--- config.mk ---
export PLATFORM = asap7
export DESIGN_NAME = frq_meter
export DESIGN_NICKNAME = d
export VERILOG_FILES = /design/src/rtl/frq_pkg.sv /design/src/rtl/frq_meter_bcd_digit_cnt.sv /design/src/rtl/frq_meter.sv
export SDC_FILE = /design/constraint.sdc
export NUM_CORES = 1
export LEC_CHECK = 0
export BUFFER_PORTS_ARGS = -buffer_cell BUFx2_ASAP7_75t_R
export CAP_MARGIN = 25
export CORE_MARGIN = 2.5
export CORE_UTILIZATION = 50
export CORNER = BC
export DETAILED_ROUTE_END_ITERATION = 6
export GPL_TIMING_DRIVEN = 0
export PLACE_DENSITY = 0.84
export SYNTH_ARGS = -nofsm -noshare
export SYNTH_HDL_FRONTEND = slang
export SYNTH_HIERARCHICAL = 1
export SYNTH_MINIMUM_KEEP_SIZE = 0
export SYNTH_SLANG_ARGS = --single-unit
export TNS_END_PERCENT = 1
--- constraint.sdc ---
# times in ps, capacitances in fF
create_clock -name mclk -period 360 [get_ports mclk]
set_clock_uncertainty 10 [all_clocks]
set_input_delay 72 -clock mclk [delete_from_list [all_inputs] [get_ports mclk]]
set_output_delay 72 -clock mclk [all_outputs]
set_load 10 [all_outputs]
--- src/rtl/frq_pkg.sv ---
// Shared definitions for the frq_meter gated frequency counter.
//   frq_state_e : measurement FSM states (IDLE, GATE, LATCH)
//   BCD_W       : bits per BCD digit
//   BCD_MAX     : highest decimal digit value
//   gate_cnt_w  : width of the gate-window cycle counter
package frq_pkg;

  typedef enum logic [1:0] {
    IDLE  = 2'd0,
    GATE  = 2'd1,
    LATCH = 2'd2
  } frq_state_e;

  localparam int         BCD_W   = 4;
  localparam logic [3:0] BCD_MAX = 4'd9;

  // Width needed to count 0..n-1; never narrower than one bit.
  function automatic int gate_cnt_w(input int n);
    return (n <= 2) ? 1 : $clog2(n);
  endfunction

endpackage

--- src/rtl/frq_meter_bcd_digit_cnt.sv ---
// One decade (0..9) counter of the frq_meter BCD result cascade.
// Ports:
//   mclk      : system clock
//   rst       : asynchronous active-low reset
//   clr       : synchronous clear to 0 (wins over inc_in)
//   inc_in    : advance by one this cycle
//   digit     : current digit value 0..9
//   carry_out : digit is 9 and being advanced (feeds next digit's inc_in)
module bcd_digit_cnt
  import frq_pkg::*;
(
  input  logic       mclk,
  input  logic       rst,
  input  logic       clr,
  input  logic       inc_in,
  output logic [3:0] digit,
  output logic       carry_out
);

  logic [3:0] digit_q, digit_d;

  always_comb begin
    digit_d = digit_q;
    if (clr) begin
      digit_d = 4'd0;
    end else if (inc_in) begin
      digit_d = (digit_q == BCD_MAX) ? 4'd0 : digit_q + 4'd1;
    end
  end

  always_ff @(posedge mclk or negedge rst) begin
    if (!rst) digit_q <= 4'd0;
    else      digit_q <= digit_d;
  end

  assign digit     = digit_q;
  assign carry_out = (digit_q == BCD_MAX) && inc_in;

endmodule

--- src/rtl/frq_meter.sv ---
// Gated frequency counter. Counts rising edges of the asynchronous sig_in
// over a window of GATE_CYCLES mclk cycles and presents the count as packed
// BCD (digit 0 in the LSBs), saturating at all-9s with a sticky overflow.
// Single-shot (start) or continuous (cont) measurement.
//
// Handshake: valid is a one-cycle pulse in the cycle that bcd/overflow first
// show a new result; there is no back-pressure. start is a one-cycle request
// honoured only in IDLE; in LATCH, cont alone decides whether to re-arm.
//
// Ports:
//   mclk      : system clock
//   rst       : asynchronous active-low reset
//   sig_in    : measured signal (asynchronous)
//   start     : begin a measurement (IDLE only)
//   cont      : continuous mode, re-arm after every gate
//   hold      : (only with FRQ_METER_HOLD_EN) freeze bcd/overflow, mute valid
//   busy      : gate window open
//   valid     : new result pulse
//   bcd       : result, 4*DIGITS bits
//   overflow  : result saturated
//   dbg_state : current FSM state (frq_state_e encoding)
//
// Optional feature macro: FRQ_METER_HOLD_EN.
module frq_meter
  import frq_pkg::*;
#(
  parameter int GATE_CYCLES = 1000,
  parameter int DIGITS      = 4,
  parameter int SYNC_STAGES = 2
) (
  input  logic                  mclk,
  input  logic                  rst,
  input  logic                  sig_in,
  input  logic                  start,
  input  logic                  cont,
`ifdef FRQ_METER_HOLD_EN
  input  logic                  hold,
`endif
  output logic                  busy,
  output logic                  valid,
  output logic [4*DIGITS-1:0]   bcd,
  output logic                  overflow,
  output logic [1:0]            dbg_state
);

  localparam int            GW        = gate_cnt_w(GATE_CYCLES);
  localparam logic [GW-1:0] GATE_LAST = GW'(GATE_CYCLES - 1);

  // ---------------------------------------------------------------- input path
  logic [SYNC_STAGES-1:0] sync_q;
  logic                   prev_q;
  logic                   edge_pulse;

  always_ff @(posedge mclk or negedge rst) begin
    if (!rst) begin
      sync_q <= '0;
      prev_q <= 1'b0;
    end else begin
      sync_q <= {sync_q[SYNC_STAGES-2:0], sig_in};
      prev_q <= sync_q[SYNC_STAGES-1];
    end
  end

  assign edge_pulse = sync_q[SYNC_STAGES-1] & ~prev_q;

  // ---------------------------------------------------------------------- FSM
  frq_state_e state_q, state_d;
  logic [GW-1:0] gate_q, gate_d;
  logic gate_c, latch_c, clr_c, latch_upd_c;
  logic hold_c;

`ifdef FRQ_METER_HOLD_EN
  assign hold_c = hold;
`else
  assign hold_c = 1'b0;
`endif

  always_ff @(posedge mclk or negedge rst) begin
    if (!rst) state_q <= IDLE;
    else      state_q <= state_d;
  end

  always_comb begin
    state_d = state_q;
    case (state_q)
      IDLE:    if (start) state_d = GATE;
      GATE:    if (gate_q == GATE_LAST) state_d = LATCH;
      LATCH:   state_d = cont ? GATE : IDLE;
      default: state_d = IDLE;
    endcase
  end

  always_comb begin
    gate_c      = (state_q == GATE);
    latch_c     = (state_q == LATCH);
    // Every entry into GATE starts from a cleared measurement.
    clr_c       = ((state_q == IDLE) && start) || (latch_c && cont);
    latch_upd_c = latch_c && !hold_c;
  end

  assign dbg_state = state_q;
  assign busy      = gate_c;

  // ------------------------------------------------------------- gate counter
  always_comb begin
    gate_d = gate_q;
    if (clr_c) begin
      gate_d = '0;
    end else if (gate_c) begin
      gate_d = (gate_q == GATE_LAST) ? '0 : gate_q + GW'(1);
    end
  end

  always_ff @(posedge mclk or negedge rst) begin
    if (!rst) gate_q <= '0;
    else      gate_q <= gate_d;
  end

  // ------------------------------------------------------------ BCD cascade
  logic [4*DIGITS-1:0] cnt_digits;
  logic [DIGITS-1:0]   inc_chain;
  logic [DIGITS-1:0]   carry;
  logic [DIGITS-1:0]   nines;
  logic                sat, edge_in_gate;
  logic                unused_top_carry;

  // Saturation: at all-9s the cascade is not advanced, so it never wraps.
  assign sat          = &nines;
  assign edge_in_gate = edge_pulse & gate_c;
  assign inc_chain[0] = edge_in_gate & ~sat;

  for (genvar i = 0; i < DIGITS; i++) begin : g_digit
    bcd_digit_cnt u_digit (
      .mclk      (mclk),
      .rst       (rst),
      .clr       (clr_c),
      .inc_in    (inc_chain[i]),
      .digit     (cnt_digits[BCD_W*i +: BCD_W]),
      .carry_out (carry[i])
    );
    assign nines[i] = (cnt_digits[BCD_W*i +: BCD_W] == BCD_MAX);
    if (i < DIGITS - 1) begin : g_chain
      assign inc_chain[i+1] = carry[i];
    end
  end

  // The top digit's carry can never fire because the cascade stops at all-9s.
  assign unused_top_carry = carry[DIGITS-1];

  // Sticky overflow for the measurement in progress.
  logic ovf_cnt_q, ovf_cnt_d;

  always_comb begin
    ovf_cnt_d = ovf_cnt_q;
    if (clr_c)                   ovf_cnt_d = 1'b0;
    else if (edge_in_gate & sat) ovf_cnt_d = 1'b1;
  end

  always_ff @(posedge mclk or negedge rst) begin
    if (!rst) ovf_cnt_q <= 1'b0;
    else      ovf_cnt_q <= ovf_cnt_d;
  end

  // ------------------------------------------------------------ result latch
  logic [4*DIGITS-1:0] bcd_q, bcd_d;
  logic                ovf_q, ovf_d;
  logic                valid_q, valid_d;

  always_comb begin
    bcd_d   = bcd_q;
    ovf_d   = ovf_q;
    valid_d = latch_upd_c;
    if (latch_upd_c) begin
      bcd_d = cnt_digits;
      ovf_d = ovf_cnt_q;
    end
  end

  always_ff @(posedge mclk or negedge rst) begin
    if (!rst) begin
      bcd_q   <= '0;
      ovf_q   <= 1'b0;
      valid_q <= 1'b0;
    end else begin
      bcd_q   <= bcd_d;
      ovf_q   <= ovf_d;
      valid_q <= valid_d;
    end
  end

  assign bcd      = bcd_q;
  assign overflow = ovf_q;
  assign valid    = valid_q;

endmodule

==> reports/qor.yml, run 1 <==
outcome: "complete, no violations"
clockRootBuffer: "BUFx2"
fp.dieW_um: 13.7
total_power_uw: 560
grt_pass1_vias: 2399
relSlewSlack_pct: 45.3
die_area_um2: 189
drv_cap: 0
path_max_fanout: 4
syn-instance-count: 274
finalWirelength_um: 662
placementRows: 31
nets: 372
wl_m3_um: 337
critPathArrivalTime_ps: 375
syn_area_um2: 38.2
gp_congestion: 0.551
core-area_um2: 72.8
grt_pass1_wl_um: 1110
route.detailed.drc: 0
rsz0062_at_grt: "yes"
max_freq_ghz: 2.82
final-hold-violation-count: 0
cts_buffer_depth: 2
powerDensity_nw_per_um2: 12100
clkSinkCount: 50
grt_overflow: 0
fp.dieH_um: 13.7
start_kind: "flop"
ys_warn_count: 36
drt_iter0_drc: 67
cts_buffers: 5
num_vias: 2596
ioPinCount: 26
initial_utilization_pct: 52.6
hold_ws_ps: 15.6
cts_tree: "built"
area_growth_pct: 20.9
avgViaCountPerCell: 6.04
critPathRequiredTime_ps: 380
layout_worst_path_cycle_share_pct: 98.4
finalSetupViolations: 0
grt_use_total_pct: 4.31
path_clk_slew_ps: 31
htreeDepth: 2
hpwlAfterDp_um: 494
wire_per_inst_um: 1.54
final_cell_mix: "DFFASRHQNx1, TIEHIx1, INVx1"
syn_avg_cell_area_um2: 0.140
critPathKind: "flop to flop"
portBuffers: 25
fin_crit_ps: 354
wl_m2_um: 254
grt_max_degree: 51
holdCritPathClass: "input port to flop"
drtAntennaViolNets: 0
p_leak_nw: 24.9
slew_viol_final: 0
insertion_delay_ps: 43
drive_gt1_share_pct: 31.0
worst_pin_slew_ps: 175
drt_first_pass_iters: 3
endpoint_kind: "flop"
wl_m4_um: 61
peakVddDrop_v: 0.00315
diodes: 0
## through the flow
stage | TNS [ps] | std cells | util, % | cell area, um^2 | setup slack [ps]
finish | 0 | 430 | 63.5 | 46.2 | 5.71
global route | -6.53 | 430 | 63.5 | 46.2 | -2.50
CTS | 0 | 423 | 62.7 | 45.6 | 1.16
detailed placement | -21.0 | 406 | 60.4 | 43.9 | -15.1
global placement | -10.6 | 406 | 60.4 | 43.9 | -10.6
floorplan | 0 | 319 | - | 40.3 | 0.513
## state kept, by name, summed over array words and instances (netlist names)
signal                 count
bcd                       16
sync_q                     2
prev_q                     1
overflow                   1
g_digit.u_digit/digit     16
valid                      1
gate_q                    10
ovf_cnt_q                  1
dbg_state                  2
## where the power goes
part | total (mW) | internal [mW] | switching, mW
registers | 0.230 | 0.196 | 0.0334
logic | 0.205 | 0.0935 | 0.112
clock network | 0.126 | 0.0585 | 0.0671
total | 0.560 | 0.348 | 0.212
## final timing paths
kind	depth (start not counted)	endpoint	startpoint	slack (ps)
setup / recovery	16	g_digit[3].u_digit/digit[2]	g_digit[0].u_digit/digit[0]	6
setup reg to reg	16	g_digit[3].u_digit/digit[2]	g_digit[0].u_digit/digit[0]	6
min in group asynchronous	1	g_digit[0].u_digit/digit[1]	rst	45
hold / removal	1	sync_q[0]	sig_in	16
max in group asynchronous	1	g_digit[2].u_digit/digit[1]	rst	255
hold reg to reg	1	sync_q[1]	sync_q[0]	22
## final cells by class
type | instances | area [um^2]
Tap cell | 62 | 1.81
Fill cell | 389 | 26.6
Timing Repair Buffer | 42 | 3.31
Clock inverter | 1 | 0.0729
Clock buffer | 7 | 0.831
Inverter | 60 | 3.09
Multi-Input combinational cell | 151 | 15.2
Tie cell | 50 | 2.19
Sequential cell | 50 | 19.0
Buffer | 7 | 0.802
## worst max-delay path: stages, from the launching register on
cell         delay [ps]
DFFASRHQNx1          55
INVx4                 9
INVx2                 5
OR4x1                10
OR5x1                18
OR3x1                13
AND4x1               25
AND2x4               18
AND4x2               26
AND2x4               16
AND4x2               28
AND2x4               15
AND4x2               30
BUFx3                15
AND2x4               14
AO21x1               13
AND3x2               20
## per-layer routing
| layer | global-route usage, % | vias to the layer above | share of wire (%) |
|---|---|---|---|
| M1 | - | 1020 | - |
| M2 | 9.66 | 1439 | 38 |
| M3 | 8.77 | 120 | 51 |
| M4 | 1.48 | 17 | 9.2 |
| M5 | 0.924 | 0 | 1.5 |
| M6 | 0 | 0 | 0 |
| M7 | 0 | - | 0 |
## timing repair
action,CTS,global route
endpoints found under the setup margin,3,1
gates resized for setup,0,2
pin swaps,2,6
setup buffers,9,8
hold buffers,0,0
Note: power is estimated with default switching activity, not from simulation.
==> run 2, diff against run 1 <==
--- a/config.mk
+++ b/config.mk
@@ -8,11 +8,12 @@
 export BUFFER_PORTS_ARGS = -buffer_cell BUFx2_ASAP7_75t_R
 export CAP_MARGIN = 25
 export CORE_MARGIN = 2.5
-export CORE_UTILIZATION = 50
+export CORE_UTILIZATION = 40
 export CORNER = BC
 export DETAILED_ROUTE_END_ITERATION = 6
+export GPL_ROUTABILITY_DRIVEN = 0
 export GPL_TIMING_DRIVEN = 0
-export PLACE_DENSITY = 0.84
+export PLACE_DENSITY = 0.72
 export SYNTH_ARGS = -nofsm -noshare
 export SYNTH_HDL_FRONTEND = slang
 export SYNTH_HIERARCHICAL = 1
==> run 2 against run 1 <==
Wire length grew 1.4%. Sequential cell count is the same. Power shrank 1.0%. Highest routed layer unchanged. Register-to-register slack lost 2 ps. Largest cell class unchanged. Clock power shrank 8%.
==> reports/qor.yml, run 2 (synthesis gave the netlist of run 1 again) <==
outcome: "complete, no violations"
cts_tree: "built"
drt_first_pass_iters: 4
htreeDepth: 2
grt_max_degree: 51
cts_buffer_depth: 2
route.detailed.drc: 0
relSlewSlack_pct: 43.1
core-area_um2: 91.9
p_int_uw: 340
cp_top_family: "simple AND/OR/NAND/NOR gates"
netSwitchingPower_uw: 215
pre_cts_slack_ps: -13.8
slowest_delay_ps: 54
dpl-instance-area_um2: 44.2
layout_worst_path_cycle_share_pct: 98.9
fin_crit_ps: 356
finalSetupViolations: 0
p_seq_share_pct: 41.5
grt_pass1_wl_um: 1090
placementRows: 35
insertion_delay_ps: 44
drtAntennaViolNets: 0
critPathArrivalTime_ps: 376
design_area_um2: 46.6
grt_overflow: 0
endpoint_kind: "flop"
finalWirelength_um: 671
critPathRequiredTime_ps: 380
path_clk_slew_ps: 37
path_max_fanout: 5
wl_m2_um: 281
num_vias: 2593
cts.hold.buffers_added: 0
worst_pin_slew_ps: 182
clkSinkCount: 50
fp.dieW_um: 14.8
clockRootBuffer: "BUFx2"
wl_m3_um: 314
combinationalPowerShare_pct: 37.6
area_growth_pct: 22.0
worstPathCellList: "INVx3 > INVx2 > OR4x1 > OR5x1 > OR3x1 > AND4x1 > AND2x4 > AND4x2 > AND2x4 > AND4x2 > AND2x4 > AND4x2 > BUFx3 > BUFx3 > XNOR2x2 > AND2x2"
die_area_um2: 218
ioPinCount: 26
p_leak_nw: 25.2
final_cell_mix: "DFFASRHQNx1, TIEHIx1, INVx1"
wire_per_inst_um: 1.52
p_clk_share_pct: 20.9
fp.dieH_um: 14.8
holdCritPathClass: "input port to flop"
cts_buffers: 5
wl_m4_um: 65
diodes: 0
critPathKind: "flop to flop"
initial_utilization_pct: 41.6
drt_iter0_drc: 63
drv_cap: 0
crit_buf_inv: 4
fin_ws_ps: 3.84
slowest_stage: "DFFASRHQNx1"
peakVddDrop_v: 0.00363
powerDensity_nw_per_um2: 11900
nets: 375
grt_use_total_pct: 3.79
slew_viol_final: 0
start_kind: "flop"
max_freq_ghz: 2.81
portBuffers: 25
grt_pass1_vias: 2352
avgViaCountPerCell: 5.88
drive_gt1_share_pct: 31.8
hpwlAfterDp_um: 488
switching_share_pct: 38.7
final-hold-violation-count: 0
## run 2: cell types whose count changed in the layout (fill, tap and decap cells not counted), sizes merged
cell	before	now
BUF	56	59
## run 2: what timing repair did
| item | in CTS | in global routing |
|---|---|---|
| resized for setup | 0 | 3 |
| setup buffers | 9 | 11 |
| pin swaps | 1 | 6 |
| setup endpoints to repair | 3 | 3 |
## run 2: power by group through the flow
| stage | clock network, mW | logic, mW | registers (mW) |
|---|---|---|---|
| 2_1_floorplan | 0 | 0.164 | 0.234 |
| 3_3_place_gp | 0 | 0.186 | 0.237 |
| 3_5_place_dp | 0 | 0.188 | 0.237 |
| 4_1_cts | 0.118 | 0.201 | 0.229 |
| 5_1_grt | 0.123 | 0.218 | 0.232 |
| 6_report | 0.116 | 0.209 | 0.230 |
## run 2: final timing paths
check	startpoint	to	slack (ps)	depth (start not counted)
worst max-delay path	g_digit[0].u_digit/digit[3]	g_digit[3].u_digit/digit[0]	4	16
worst max register to register	g_digit[0].u_digit/digit[3]	g_digit[3].u_digit/digit[0]	4	16
worst min register to register	sync_q[0]	sync_q[1]	22	1
max in group asynchronous	rst	g_digit[3].u_digit/digit[0]	253	1
min in group asynchronous	rst	gate_q[6]	40	1
worst min-delay path	sig_in	sync_q[0]	15	1
## run 2: per-layer routing
metal | vias up | share of wire (%) | GRT usage (%)
M7 | - | 0 | 0
M6 | 0 | 0 | 0
M5 | 0 | 1.5 | 1.01
M4 | 15 | 9.7 | 1.83
M3 | 117 | 47 | 7.12
M2 | 1435 | 42 | 8.56
M1 | 1026 | - | -
## run 2: stage by stage
stage	utilization (%)	hold WS, ps	power, mW	instances	setup TNS [ps]
floorplan	-	20.8	0.398	319	0
global placement	48.1	21.2	0.423	414	-15.1
detailed placement	48.1	21.3	0.425	414	-16.7
CTS	49.8	13.7	0.548	431	0
global route	50.8	10.8	0.573	441	-4.38
finish	50.8	15.0	0.554	441	0
## run 2: worst register-to-register path: stages, from the launching register on
cell and delay [ps]:
DFFASRHQNx1 54, INVx3 10, INVx2 6, OR4x1 11
OR5x1 17, OR3x1 14, AND4x1 26, AND2x4 17
AND4x2 26, AND2x4 17, AND4x2 28, AND2x4 16
AND4x2 31, BUFx3 16, BUFx3 11, XNOR2x2 19
AND2x2 14
## run 2: cell type report
type,instances,area (um^2)
inverters,60,3.11
well taps,70,2.04
multi-input cells,151,15.2
tie cells,50,2.19
clock inverters,1,0.102
clock buffers,7,0.714
repair buffers,45,3.57
fillers,470,45.2
flip-flops and latches,50,19.0
plain buffers,7,0.802
==> run 3, diff against run 2 <==
--- a/config.mk
+++ b/config.mk
@@ -13,7 +13,6 @@
 export DETAILED_ROUTE_END_ITERATION = 6
 export GPL_ROUTABILITY_DRIVEN = 0
 export GPL_TIMING_DRIVEN = 0
-export PLACE_DENSITY = 0.72
 export SYNTH_ARGS = -nofsm -noshare
 export SYNTH_HDL_FRONTEND = slang
 export SYNTH_HIERARCHICAL = 1
==> run 3 against run 2 <==
Combinational power shrank 3%. Worst hold slack gained 0.62 ps. Wire length grew 0.60%. Register-to-register slack gained 6 ps. Sequential power is essentially flat. First-iteration DRC count shrank 24%. Via count shrank 1.2%. Final cell count shrank 1.4%.
==> reports/qor.yml, run 3 (synthesis gave the netlist of run 1 again) <==
outcome: "complete, no violations"
hpwlAfterDp_um: 494
combinationalPowerShare_pct: 37.7
hold_depth: 1
reg2regPathDepth: 16
p_seq_share_pct: 42.9
relSlewSlack_pct: 46.0
top_layer: "M5"
design_area_um2: 45.9
max_freq_ghz: 2.86
cp_top_family: "simple AND/OR/NAND/NOR gates"
route.detailed.drc: 0
slew_viol_final: 0
avgViaCountPerCell: 5.89
slowest_delay_ps: 53
cts_tree: "built"
critPathKind: "flop to flop"
path_clk_slew_ps: 37
worstPathCellList: "INVx3 > INVx1 > OR4x1 > OR5x1 > OR3x1 > AND4x1 > AND2x4 > AND4x2 > AND2x4 > AND4x2 > AND2x4 > AND4x2 > INVx2 > OR4x1 > AO21x1 > AOI21x1"
initial_utilization_pct: 41.6
drtAntennaViolNets: 0
fin_crit_ps: 350
cts_buffer_depth: 2
switching_share_pct: 39.7
htreeDepth: 2
fp.dieH_um: 14.8
insertion_delay_ps: 44
wl_m3_um: 329
crit_buf_inv: 3
finalSetupViolations: 0
worst_pin_slew_ps: 173
placementRows: 35
cts_buffers: 5
clkSinkCount: 50
p_leak_nw: 24.1
ioPinCount: 26
final-hold-violation-count: 0
final_cell_mix: "DFFASRHQNx1, TIEHIx1, INVx1"
rsz0062_at_grt: "no"
drt_first_pass_iters: 3
grt_use_total_pct: 3.86
layout_worst_path_cycle_share_pct: 97.3
diodes: 0
finalWirelength_um: 675
die_area_um2: 218
grt_pass1_wl_um: 1110
slowest_stage: "DFFASRHQNx1"
portBuffers: 25
grt_overflow: 0
clockRootBuffer: "BUFx2"
total_power_uw: 535
endpoint_kind: "flop"
fp.dieW_um: 14.8
wl_m4_um: 48
grt_pass1_vias: 2311
path_max_fanout: 4
drv_cap: 0
hold_ws_ps: 15.6
p_clk_share_pct: 19.3
drt_iter0_drc: 48
grt_max_degree: 51
core-area_um2: 91.9
critPathRequiredTime_ps: 379
num_vias: 2561
dpl-instance-area_um2: 44.2
powerDensity_nw_per_um2: 11700
wire_per_inst_um: 1.55
drive_gt1_share_pct: 30.4
netSwitchingPower_uw: 212
tns_ps: 0
cp_num_cells: 16
p_int_uw: 323
nets: 369
holdCritPathClass: "input port to flop"
start_kind: "flop"
area_growth_pct: 20.1
wl_m2_um: 286
critPathArrivalTime_ps: 369
peakVddDrop_v: 0.00308
run 3: worst reg2reg max path: cells and delay by family, from the launching register on:
family,cells,stage delay [ps]
AND/OR/NAND/NOR,11,224
flip-flops,1,53
AO/OA/AOI/OAI,2,27
buffers and inverters,3,20
run 3: stage by stage:
stage	cells	util [%]	setup WS, ps
2_1_floorplan	319	-	0.513
3_5_place_dp	414	48.1	-15.8
5_1_grt	435	50.0	1.20
3_3_place_gp	414	48.1	-14.2
4_1_cts	432	49.8	1.04
6_report	435	50.0	9.78
run 3: power by group through the flow:
stage          logic [mW]  registers, mW  clock network (mW)
2_1_floorplan       0.164          0.234                   0
3_3_place_gp        0.187          0.237                   0
3_5_place_dp        0.188          0.238                   0
4_1_cts             0.204          0.229               0.107
5_1_grt             0.211          0.233               0.111
6_report            0.202          0.230               0.103
run 3: final cells by class:
type,instances,area [um^2]
Timing Repair Buffer,40,3.13
Clock inverter,2,0.146
Tie cell,50,2.19
Fill cell,521,45.9
Multi-Input combinational cell,151,15.2
Buffer,6,0.656
Inverter,60,3.09
Clock buffer,6,0.539
Sequential cell,50,19.0
Tap cell,70,2.04
run 3: worst paths after layout:
path,slack [ps],to,start
setup / recovery,10,g_digit[3].u_digit/digit[3],g_digit[0].u_digit/digit[3]
hold / removal,16,sync_q[0],sig_in
setup reg to reg,10,g_digit[3].u_digit/digit[3],g_digit[0].u_digit/digit[3]
hold reg to reg,22,sync_q[1],sync_q[0]
max in group asynchronous,257,g_digit[2].u_digit/digit[3],rst
min in group asynchronous,43,sync_q[0],rst
run 3: timing repair:
item	in CTS	in global routing
gates resized for setup	1	1
pin swaps	2	7
setup buffers	10	5
endpoints found under the setup margin	3	2
hold buffers	0	0
run 3: layer usage:
layer / global-route usage (%) / up-vias
M1: - / 1014
M2: 8.75 / 1440
M3: 7.61 / 89
M4: 1.54 / 18
M5: 0.876 / 0
M6: 0 / 0
M7: 0 / -
